==> config.mk <==
export PLATFORM = ihp-sg13g2
export DESIGN_NAME = param_countdown_timer
export DESIGN_NICKNAME = d
export VERILOG_FILES = /design/src/rtl/param_countdown_timer_pkg.sv /design/src/rtl/param_countdown_timer_tick_prescaler.sv /design/src/rtl/param_countdown_timer.sv
export SDC_FILE = /design/constraint.sdc
export NUM_CORES = 1
export LEC_CHECK = 0
export BUFFER_PORTS_ARGS = -buffer_cell sg13g2_buf_2
export CAP_MARGIN = 20
export CORE_MARGIN = 24
export CORE_UTILIZATION = 53
export DETAILED_ROUTE_END_ITERATION = 7
export GPL_TIMING_DRIVEN = 0
export MAX_ROUTING_LAYER = Metal4
export PLACE_DENSITY_LB_ADDON = 0.2
export SYNTH_ARGS = -nofsm -noshare
export SYNTH_HDL_FRONTEND = slang
export SYNTH_HIERARCHICAL = 1
export SYNTH_SLANG_ARGS = --single-unit
==> constraint.sdc <==
create_clock -name clk -period 1.96 [get_ports clk]
set_input_delay 0.098 -clock clk [delete_from_list [all_inputs] [get_ports clk]]
set_output_delay 0.098 -clock clk [all_outputs]
set_load 0.02 [all_outputs]
==> src/rtl/param_countdown_timer_pkg.sv <==
// Shared types and constants for the countdown timer family.
// Includes the saturating two-digit decimal helper used by the optional BCD outputs.
package countdown_pkg;

  typedef enum logic [1:0] {
    IDLE   = 2'd0,
    RUN    = 2'd1,
    PAUSED = 2'd2,
    DONE   = 2'd3
  } state_e;

  localparam int DEFAULT_PRESCALE = 100_000_000;
  localparam int DEFAULT_LOAD     = 5;

  // Tens/ones digits of v; anything above 99 pins to 9,9.
  function automatic logic [7:0] bcd_sat99(input logic [31:0] v);
    logic [31:0] s;
    s = (v > 32'd99) ? 32'd99 : v;
    return {4'(s / 32'd10), 4'(s % 32'd10)};
  endfunction

endpackage

==> src/rtl/param_countdown_timer_tick_prescaler.sv <==
// Free-running modulo-PRESCALE counter with enable and synchronous clear.
// tick is combinational: high on the last phase of a period while enabled.
module tick_prescaler #(
  parameter int PRESCALE = 4
) (
  input  logic clk,
  input  logic reset,
  input  logic en,
  input  logic clr,
  output logic tick
);

  localparam int            W    = (PRESCALE > 1) ? $clog2(PRESCALE) : 1;
  localparam logic [W-1:0]  LAST = W'(PRESCALE - 1);

  logic [W-1:0] cnt;

  assign tick = en && (cnt == LAST);

  // clr beats en so a restart always begins a full period.
  always_ff @(posedge clk or posedge reset) begin
    if (reset)     cnt <= '0;
    else if (clr)  cnt <= '0;
    else if (en)   cnt <= tick ? '0 : cnt + W'(1);
  end

endmodule

==> src/rtl/param_countdown_timer.sv <==
// Prescaled loadable down-counter with start/pause/resume and one-shot or auto-reload.
// Optional COUNTDOWN_BCD_EN adds registered decimal digit outputs bcd_tens/bcd_ones.
module param_countdown_timer #(
  parameter int CNT_W        = 8,
  parameter int PRESCALE     = countdown_pkg::DEFAULT_PRESCALE,
  parameter int DEFAULT_LOAD = countdown_pkg::DEFAULT_LOAD
) (
  input  logic             clk,
  input  logic             reset,
  input  logic             load,
  input  logic [CNT_W-1:0] load_val,
  input  logic             start,
  input  logic             pause,
  input  logic             auto_reload,
  output logic [CNT_W-1:0] count,
  output logic             running,
  output logic             step_tick,
  output logic             expired
`ifdef COUNTDOWN_BCD_EN
  ,
  output logic [3:0]       bcd_tens,
  output logic [3:0]       bcd_ones
`endif
);

  import countdown_pkg::*;

  localparam logic [1:0]       S_IDLE   = 2'(IDLE);
  localparam logic [1:0]       S_RUN    = 2'(RUN);
  localparam logic [1:0]       S_PAUSED = 2'(PAUSED);
  localparam logic [1:0]       S_DONE   = 2'(DONE);
  localparam logic [CNT_W-1:0] LOAD_RST = CNT_W'(DEFAULT_LOAD);

  logic [1:0]       state, state_nxt;
  logic [CNT_W-1:0] count_nxt;
  logic [CNT_W-1:0] reload, reload_nxt;
  logic             step_nxt, exp_nxt;
  logic             pre_en, pre_clr, tick;

  // Prescaler only advances in RUN with no higher-priority control this cycle.
  assign pre_en = (state == S_RUN) && !load && !pause;

  tick_prescaler #(
    .PRESCALE (PRESCALE)
  ) u_pre (
    .clk   (clk),
    .reset (reset),
    .en    (pre_en),
    .clr   (pre_clr),
    .tick  (tick)
  );

  always_comb begin
    state_nxt  = state;
    count_nxt  = count;
    reload_nxt = reload;
    step_nxt   = 1'b0;
    exp_nxt    = 1'b0;
    pre_clr    = 1'b0;
    if (load) begin
      count_nxt  = load_val;
      reload_nxt = load_val;
      pre_clr    = 1'b1;
      state_nxt  = S_IDLE;
    end else if (pause && state == S_RUN) begin
      state_nxt = S_PAUSED;
    end else begin
      case (state)
        S_IDLE: begin
          if (start && count != '0) begin
            pre_clr   = 1'b1;
            state_nxt = S_RUN;
          end
        end
        S_PAUSED: begin
          if (start) state_nxt = S_RUN;
        end
        S_DONE: begin
          if (start && reload != '0) begin
            count_nxt = reload;
            pre_clr   = 1'b1;
            state_nxt = S_RUN;
          end
        end
        S_RUN: begin
          if (tick) begin
            step_nxt = 1'b1;
            if (count > CNT_W'(1)) begin
              count_nxt = count - CNT_W'(1);
            end else begin
              // Final step of the period; auto_reload is only looked at here.
              exp_nxt = 1'b1;
              if (auto_reload) begin
                count_nxt = reload;
              end else begin
                count_nxt = '0;
                state_nxt = S_DONE;
              end
            end
          end
        end
        default: state_nxt = S_IDLE;
      endcase
    end
  end

  always_ff @(posedge clk or posedge reset) begin
    if (reset) begin
      state     <= S_IDLE;
      count     <= LOAD_RST;
      reload    <= LOAD_RST;
      running   <= 1'b0;
      step_tick <= 1'b0;
      expired   <= 1'b0;
    end else begin
      state     <= state_nxt;
      count     <= count_nxt;
      reload    <= reload_nxt;
      running   <= (state_nxt == S_RUN);
      step_tick <= step_nxt;
      expired   <= exp_nxt;
    end
  end

`ifdef COUNTDOWN_BCD_EN
  localparam logic [7:0] BCD_RST = bcd_sat99(32'(DEFAULT_LOAD));

  // Digits trail count by one cycle.
  always_ff @(posedge clk or posedge reset) begin
    if (reset) {bcd_tens, bcd_ones} <= BCD_RST;
    else       {bcd_tens, bcd_ones} <= bcd_sat99(32'(count));
  end
`else
  // Digit outputs are not built in this configuration.
`endif

endmodule

* Word level (Yosys, flattened, before mapping)
Cells that the tools add are included.
** Word-level totals
- Output and inout port bits :: 11
- Logic and storage cells :: 65
- Bits in registers :: 48
- Input bits :: 14
** Operators by class
- Equality and inequality tests :: 8
- Mux-type cells :: 33
- Add/subtract/negate cells :: 2
- Reduce and logical (&&, ||, !) cells :: 14
- Order comparisons :: 1
** Operator list (number)
- $mux 27 :: 3
- $mux 8 :: 6
- $add 27x1->27 const B :: 1
- $eq 27x27->1 const B :: 1
- $mux 2 :: 8
- $pmux 8 s2 :: 1
- $reduce_bool 8->1 :: 2
- $mux 1 :: 13
- $gt 8x1->1 const B :: 1
- $pmux 2 s4 :: 1
- $sub 8x1->8 const B :: 1
- $logic_and 1x1->1 :: 6
- $eq 2x1->1 const B :: 2
- $eq 2x2->1 const B :: 2
- $reduce_and 4->1 :: 1
- $ne 3x2->1 const B :: 1
- $ne 3x3->1 const B :: 1
- $reduce_bool 3->1 :: 1
- $logic_not 1->1 :: 2
- $logic_not 2->1 :: 1
- $ne 2x2->1 const B :: 1
- $pmux 1 s2 :: 1
- $reduce_bool 2->1 :: 1

* Logic depth before layout (Yosys ltp)
Gate-level depths: netlist of run 1.
- Depth after elaboration :: 9
- Mapped depth :: 14
- Gate-level depth less buffers :: 11

* By module
Netlist of run 1, hierarchy kept.
** By module, submodules not included
- tick_prescaler :: area an instance 2710.6 um2, times used 1, sequential area each 1322.7 um2, cells each 171
- param_countdown_timer :: area an instance 2122.7 um2, times used 1, sequential area each 1028.8 um2, cells each 130

* Worst setup path before layout of run 1
OpenSTA, ideal clock, no wires.
- Kind :: flip-flop to flip-flop
- From :: reg state[0]
- To :: reg count[3]
- Path slack :: -0.035 ns
- Path buffers :: 3
- Stages on the path, launching flop included :: 15
- Period minus slack after synthesis :: 1.995 ns
- Library setup time :: 0.124 ns
- Data arrival time :: 1.871 ns
- Cells stage by stage :: dfrbpq_1 -> nor2b_2 -> nand2_1 -> buf_1 -> nor2_1 -> nand2_1 -> nor4_1 -> nand4_1 -> buf_1 -> inv_1 -> nor2b_1 -> a221oi_1 -> buf_2 -> o21ai_1 -> o21ai_1
** Between the ends
- Word-level cells in the longest chain between the ends :: 6
- Elaborated cells on any way between the ends :: 14
- Classes of those cells :: 5 x eq/ne; 3 x mux; 6 x reduce/logical
** RTL lines
- start: declaration :: RTL line param_countdown_timer.sv:34 : logic [1:0] state, state_nxt;
- start signal: assignment :: RTL line param_countdown_timer.sv:116 : state <= state_nxt;
- $eq 2x1->1 :: RTL line param_countdown_timer.sv:41 : assign pre_en = (state == S_RUN) && !load && !pause;
- $logic_and 1x1->1 (2 in a row) :: RTL line param_countdown_timer.sv:41
- net pre_en :: RTL line param_countdown_timer.sv:38 : logic pre_en, pre_clr, tick;
- $logic_and 1x1->1 :: RTL line param_countdown_timer_tick_prescaler.sv:18 : assign tick = en && (cnt == LAST);
- net tick :: RTL line param_countdown_timer.sv:38
- $ne 3x2->1 (no line)
- $reduce_and 4->1 (no line)
- end signal: assignment :: RTL line param_countdown_timer.sv:117 : count <= count_nxt;
- end: declaration :: RTL line param_countdown_timer.sv:15 : output logic [CNT_W-1:0] count,
The timed path passes the listed nets, and every way through them passes these cells. The select of a mux whose other input is x is not followed.
A chain may end at the register's enable or synchronous reset.

* Final worst setup path of run 1
- From :: reg state[0]
- To :: reg count[4]
Same word-level chain as after synthesis.

==> results of run 1 <==
==> timing repair <==
| item | in CTS | in global routing |
|---|---|---|
| endpoints found under the setup margin | 14 | 24 |
| setup buffers | 6 | 10 |
| hold endpoints to repair | 0 | 0 |
| resized for setup | 10 | 16 |
| pin swaps | 3 | 7 |
==> cells in the mapped netlist, types with 8 or more instances <==
| library cell | count | area share, % |
|---|---|---|
| xor2_1 | 11 | 3.3 |
| o21ai_1 | 23 | 4.3 |
| nand4_1 | 19 | 4.3 |
| a21oi_1 | 12 | 2.3 |
| a221oi_1 | 9 | 2.7 |
| nor2b_1 | 8 | 1.5 |
| nand3_1 | 17 | 3.2 |
| nand2_1 | 21 | 3.2 |
| dfrbpq_1 | 48 | 49 |
| buf_1 | 8 | 1.2 |
| inv_1 | 16 | 1.8 |
| nor3_1 | 11 | 2.1 |
| and2_1 | 12 | 2.3 |
| nor2_1 | 30 | 4.5 |
==> worst max-delay path, cell delays in order, from the launching register on <==
cell	delay, ns
dfrbpq_2	0.19
nor2b_2	0.13
nand2_2	0.08
buf_2	0.10
buf_8	0.08
nor2_2	0.09
nand2_2	0.07
nor4_2	0.13
nand4_1	0.15
buf_2	0.13
buf_8	0.09
inv_8	0.02
nor2b_2	0.10
a221oi_1	0.10
buf_2	0.12
buf_8	0.08
o21ai_1	0.09
o21ai_1	0.06
==> power breakdown <==
part | switching (W) | internal (W) | total [W]
Clock | 0.000207 | 0.000169 | 0.000376
Sequential | 0.0000296 | 0.00137 | 0.00140
Combinational | 0.000129 | 0.0000877 | 0.000217
==> cell families after synthesis <==
kind of cell | count (synthesis) | share of synthesized area (%)
buffers and inverters | 27 | 3.791
muxes | 5 | 1.877
and+or+nand+nor | 147 | 28.15
AOI/OAI and AO/OA | 58 | 12.72
xor gates and xnor gates | 16 | 4.805
DFF | 48 | 48.65
==> through the flow <==
step	std cells	utilization (%)	cell area [sq um]	setup WS, ns	TNS, ns
after global routing	368	64.37	5550	-0.07358	-0.2505
after CTS	359	62.67	5403	0.006120	0
after global placement	325	58.63	5055	-0.3383	-2.527
after detailed placement	344	60.23	5193	-0.5963	-4.481
after floorplan	301	-	4837	0.03711	0
final	368	64.37	5550	0.04306	0
==> flip-flops by register name, indices dropped and copies added, names as in the netlist <==
register   count
state          2
u_pre/cnt     27
count          8
reload         8
expired        1
running        1
step_tick      1
==> layout by cell type, fill, tap and decap left out, types with 12 or more instances in the layout <==
cell	count
nand4_1	19
nor2_1	27
dfrbpq_1	46
nand3_1	17
buf_2	28
and2_1	12
buf_1	36
inv_1	15
o21ai_1	23
a21oi_1	12
nand2_1	19
==> cell type report <==
type | count | area (sq um) | share of cell area (%)
sequential | 48 | 2355 | 42.43
inverter | 16 | 99.79 | 1.798
buffer | 11 | 99.79 | 1.798
multi-input combinational | 226 | 2350 | 42.33
clock buffer | 9 | 130.6 | 2.354
timing repair buffer | 58 | 515.3 | 9.284
==> worst paths after layout <==
check	end	slack (ns)	depth (start not counted)
max	count[4]	0.04	17
min in group asynchronous	step_tick	0.22	3
min reg2reg	reload[0]	0.32	2
max reg2reg	count[4]	0.04	17
max in group asynchronous	u_pre/cnt[7]	1.35	4
min	reload[0]	0.02	2
==> metal layers <==
layer / vias up / share of wire, % / routed length [microns]
Metal1: 1256 / - / -
Metal2: 1143 / 50 / 4609
Metal3: 98 / 44 / 4039
Metal4: 0 / 5.8 / 528
Metal5: - / 0 / 0
==> summary.txt, run 1 <==
Outcome
  • Outcome: finished clean

Drt
  • Post-route DRC violation count: 0
  • Wire per inst: 24.94 microns
  • Total Wirelength: 9177 microns
  • Pre-antenna DRT Iters: 5
  • Vias/cell: 6.785
  • Final ANT Viol Nets: 0
  • Initial drt markers: 213
  • Vias: between 2000 and 2500

Synth
  • Syn_nets: around 320
  • Yosys cell types: 32
  • Syn avg cell area: roughly 16 sq um
  • Synthesized area: 0.004834 sq mm
  • Yosys reg bits: 48
  • Syn. warnings: 4
  • Syn Inst Count: about 300
  • Sequential fraction of the synthesis area: 48.65%
  • Synth Flop Type: dfrbpq_1

Placement
  • Number of port buffers: 24
  • Routability Congestion: 0.5652
  • Post-DP HPWL: about 6700 microns

Floorplanning
  • Tapcells: 0
  • Chip height: 143.5 microns
  • Die area: 0.02059 sq mm
  • Core Area: 0.008622 sq mm
  • Initial Util: 56.06%
  • Die Wd: 143.5 microns
  • Top-Level Pins: 25
  • Num rows: 24

Flow run
  • Max-Cap Viols: 0

Worst setup path
  • Crit Reg-Reg Startpoint: state[0]
  • Worst Path Arrival: 2.03 ns
  • Worst setup EP type: flop
  • Largest fanout on the critical path: 8
  • Crit. Startpoint: state[0]
  • Kind of critical path: flop to flop
  • CP required: 2.07 ns
  • CP Launch Type: flop

Global routing
  • First-pass GRT wire length: roughly 14000 microns
  • Metal4 usage in global routing: 0%
  • Vias in the first global route: 2341
  • Largest net degree at the start of global routing: 9
  • GR Overflow Total: 0
  • GRT Util Overall: under 10%
  • Metal3 Use GR: 9.576%
  • Initial antenna violation count: 0
  • Top Usage Layer GRT: Metal2
  • Metal2 Use GR: 15.44%

Pwr
  • Leak: 217.4 nW
  • Max IR drop VDD: 0.003806 V
  • Pwr Total: 0.001991 W
  • Cell Pwr Density: 358.7 mW/mm^2

Min path
  • HP Start: load_val[0]
  • Worst min path class: input port to flop

Finish
  • Net count of the finished layout: 384
  • Share of layout cells above drive strength 1: 16.85%
  • Layout area overhead: 14.83%
  • Filler Cell Count: 440
  • # diodes: 0

CTS
  • Root Driver: buf_4
  • CTS tree: done
  • Hold_buf cts: 0
  • Skew-Pair Late Insertion Delay: roughly 0.23 ns
  • Clk slew on worst S/H paths: 0.05 ns
  • Inserted Clock Buffers: 9
  • Clock sinks: 48
  • H-tree depth: 3
  • CTS Buffer Depth: 2

STA
  • Fmax: 521.7 MHz
  • Least-Margin Pin Slew: around 0.37 ns
  • Max Slew Vio Count: 0
  • Crit share post-route: 97.80%
  • RSZ-0062 raised after global routing: true
  • Final Hold Viols: 0
  • Hold WS: 0.02071 ns
  • Post-layout min period: 1.917 ns
  • Final setup fails: 0
  • Worst slew margin: 85.37%
  • Max-fanout violation count: 0
  • Clk_skew: 0.004194 ns
Power figures use the tool's default switching activity.
==> run 2: changes to the inputs <==
CORE_UTILIZATION = 35   (was 53)
==> summary.txt, run 2 (synthesis results as in run 1) <==
Outcome
  • Outcome: finished clean

Drt
  • Metal3 WL: 4638 microns (+15%)
  • Metal4 routed WL: 447 microns (-15%)
  • Post-route DRC violation count: 0 (unchanged)
  • Vias/cell: 6.766 (-0.28%)
  • Wire per inst: 26.57 microns (+6.6%)
  • Initial drt markers: 207 (-2.8%)
  • Metal2 Wirelength: 4800 microns (+4.1%)
  • Pre-antenna DRT Iters: 4 (-1)
  • Vias: 2517 (+0.80%)
  • Final ANT Viol Nets: 0 (unchanged)
  • Total Wirelength: 9885 microns (+7.7%)

CTS
  • Root Driver: buf_4
  • Clock sinks: 48 (unchanged)
  • CTS tree: done
  • Inserted Clock Buffers: 9 (unchanged)
  • CTS Buffer Depth: 2 (unchanged)
  • H-tree depth: 3 (unchanged)
  • Clk slew on worst S/H paths: 0.05 ns (about the same)
  • Skew-Pair Late Insertion Delay: 0.24 ns (about the same)

Floorplanning
  • Tapcells: 0 (unchanged)
  • Num rows: 30 (+25%)
  • Initial Util: 36.39% (-20 points)
  • Core Area: 0.01328 sq mm (+54%)
  • Chip height: 165.5 microns (+15%)
  • Top-Level Pins: 25 (unchanged)
  • Die Wd: 165.5 microns (+15%)
  • Die area: 0.02740 sq mm (+33%)

Pwr
  • Cell Pwr Density: 357.6 mW/mm^2 (-0.32%)
  • Leak: 500.1 nW (+130%)
  • Pwr Total: 0.002011 W (+0.98%)
  • Max IR drop VDD: 0.004352 V (+14%)

Worst setup path
  • Register-to-Register Path Depth: 17 (unchanged)
  • Worst Path Arrival: 1.99 ns (-0.04 ns)
  • Flop2flop setup slack: 0.09 ns (+0.05 ns)
  • CP required: 2.08 ns (about the same)
  • CP Launch Type: flop
  • Crit Reg-Reg Startpoint: state[0]
  • Worst setup EP type: flop
  • Largest fanout on the critical path: 5 (-3)
  • Kind of critical path: flop to flop
  • Worst r2r dst: count[6]

Placement
  • Routability Congestion: 0.5641 (-0.19%)
  • DP Cell Count: 343 (-0.29%)
  • Number of port buffers: 24 (unchanged)
  • Post-DP HPWL: 7087 microns (+6.4%)

STA
  • Final Hold Viols: 0 (unchanged)
  • RSZ-0062 raised after global routing: true
  • Clk_skew: 0.01343 ns (+0.009235 ns)
  • Max Slew Vio Count: 0 (unchanged)
  • Final setup fails: 0 (unchanged)
  • Fmax: 535.0 MHz (+2.6%)
  • Max-fanout violation count: 0 (unchanged)
  • Post-layout min period: 1.869 ns (-0.04775 ns)
  • Worst slew margin: 85.96% (+0.58 points)
  • Crit share post-route: 95.37% (-2.4 points)
  • Setup TNS: 0 ns (unchanged)
  • Hold WS: 0.02563 ns (+0.004926 ns)
  • Least-Margin Pin Slew: 0.3521 ns (-0.01463 ns)

Finish
  • Top Registers: u_pre/cnt x27, count x8, reload x8
  • Max reg flops: 27 (unchanged)
  • Top reg by flops: u_pre/cnt
  • Net count of the finished layout: 388 (+1.0%)
  • # diodes: 0 (unchanged)
  • Share of layout cells above drive strength 1: 16.40% (-0.45 points)
  • Final core occ: 42.34% (-22 points)
  • Commonest non-fill, non-tap cell in the layout: dfrbpq_1
  • Layout area overhead: 16.33%
  • Most frequent cells in the layout: dfrbpq_1, buf_1, nor2_1
  • Final Instance Count excl. Fillers: 372 (+1.1%)

Global routing
  • Largest net degree at the start of global routing: 9 (unchanged)
  • Vias in the first global route: 2509 (+7.2%)
  • GR Overflow Total: 0 (unchanged)
  • First-pass GRT wire length: 15590 microns (+11%)
  • Initial antenna violation count: 0 (unchanged)
  • GRT Util Overall: 7.051% (-1.4 points)

Min path
  • Worst min path class: input port to flop
  • HP Start: load_val[0]
  • Hold path depth: 2 (unchanged)
  • Worst hold endpoint: reload[0]

Flow run
  • Max-Cap Viols: 0 (unchanged)
-- run 2: what timing repair did --
action                                  CTS  global route
endpoints found under the setup margin   22            25
hold endpoints to repair                  0             1
setup buffers                             6            13
hold buffers                              0             1
resized for setup                        11            16
pin swaps                                 3             9
-- run 2: where the power goes --
group,internal (W),switching [W]
sequential,0.00137,0.0000295
clock,0.000169,0.000213
combinational,0.0000946,0.000135
total,0.00163,0.000378
-- run 2: final cells by class --
class                           instances  area (sq um)
Buffer                                 11         114.3
Timing Repair Buffer                   62         575.2
Multi-Input combinational cell        226          2348
Fill cell                             836          7659
Sequential cell                        48          2355
Inverter                               16         99.79
Clock buffer                            9         130.6
-- run 2: worst max path at each step --
stage | start | endpoint | slack, ns | cells past startpoint
after global routing | state[0] | count[6] | -0.08 | 17
after detailed placement | state[0] | count[3] | -0.70 | 17
after global placement | state[0] | count[4] | -0.44 | 14
after floorplan | state[0] | count[3] | 0.04 | 14
final | state[0] | count[6] | 0.09 | 17
after CTS | state[0] | count[5] | 0.0001 | 17
-- run 2: through the flow --
stage                     cell area [sq um]  setup slack [ns]
after floorplan                        4837           0.03711
after global placement                 5055           -0.4448
after detailed placement               5186           -0.7046
after CTS                              5401        0.00009770
after global routing                   5623          -0.07959
final                                  5623           0.09082
-- run 2: routing by layer --
layer | vias up | GRT usage, % | share of wire (%)
Metal4 | 0 | 0 | 4.5
Metal3 | 84 | 8.611 | 47
Metal1 | 1263 | - | -
Metal2 | 1170 | 12.09 | 49
Metal5 | - | - | 0
-- run 2: critical path, stage by stage, from the launching register on --
cell and delay, ns:
dfrbpq_2 0.20, nor2b_2 0.12, nand2_2 0.07, buf_8 0.10, buf_16 0.07, nor2_2 0.08, nand2_2 0.07, nor4_2 0.12
nand4_1 0.14, buf_2 0.13, buf_8 0.09, inv_8 0.02, nor2b_2 0.10, a221oi_1 0.10, buf_2 0.12, buf_2 0.08
o21ai_1 0.09, o21ai_1 0.06
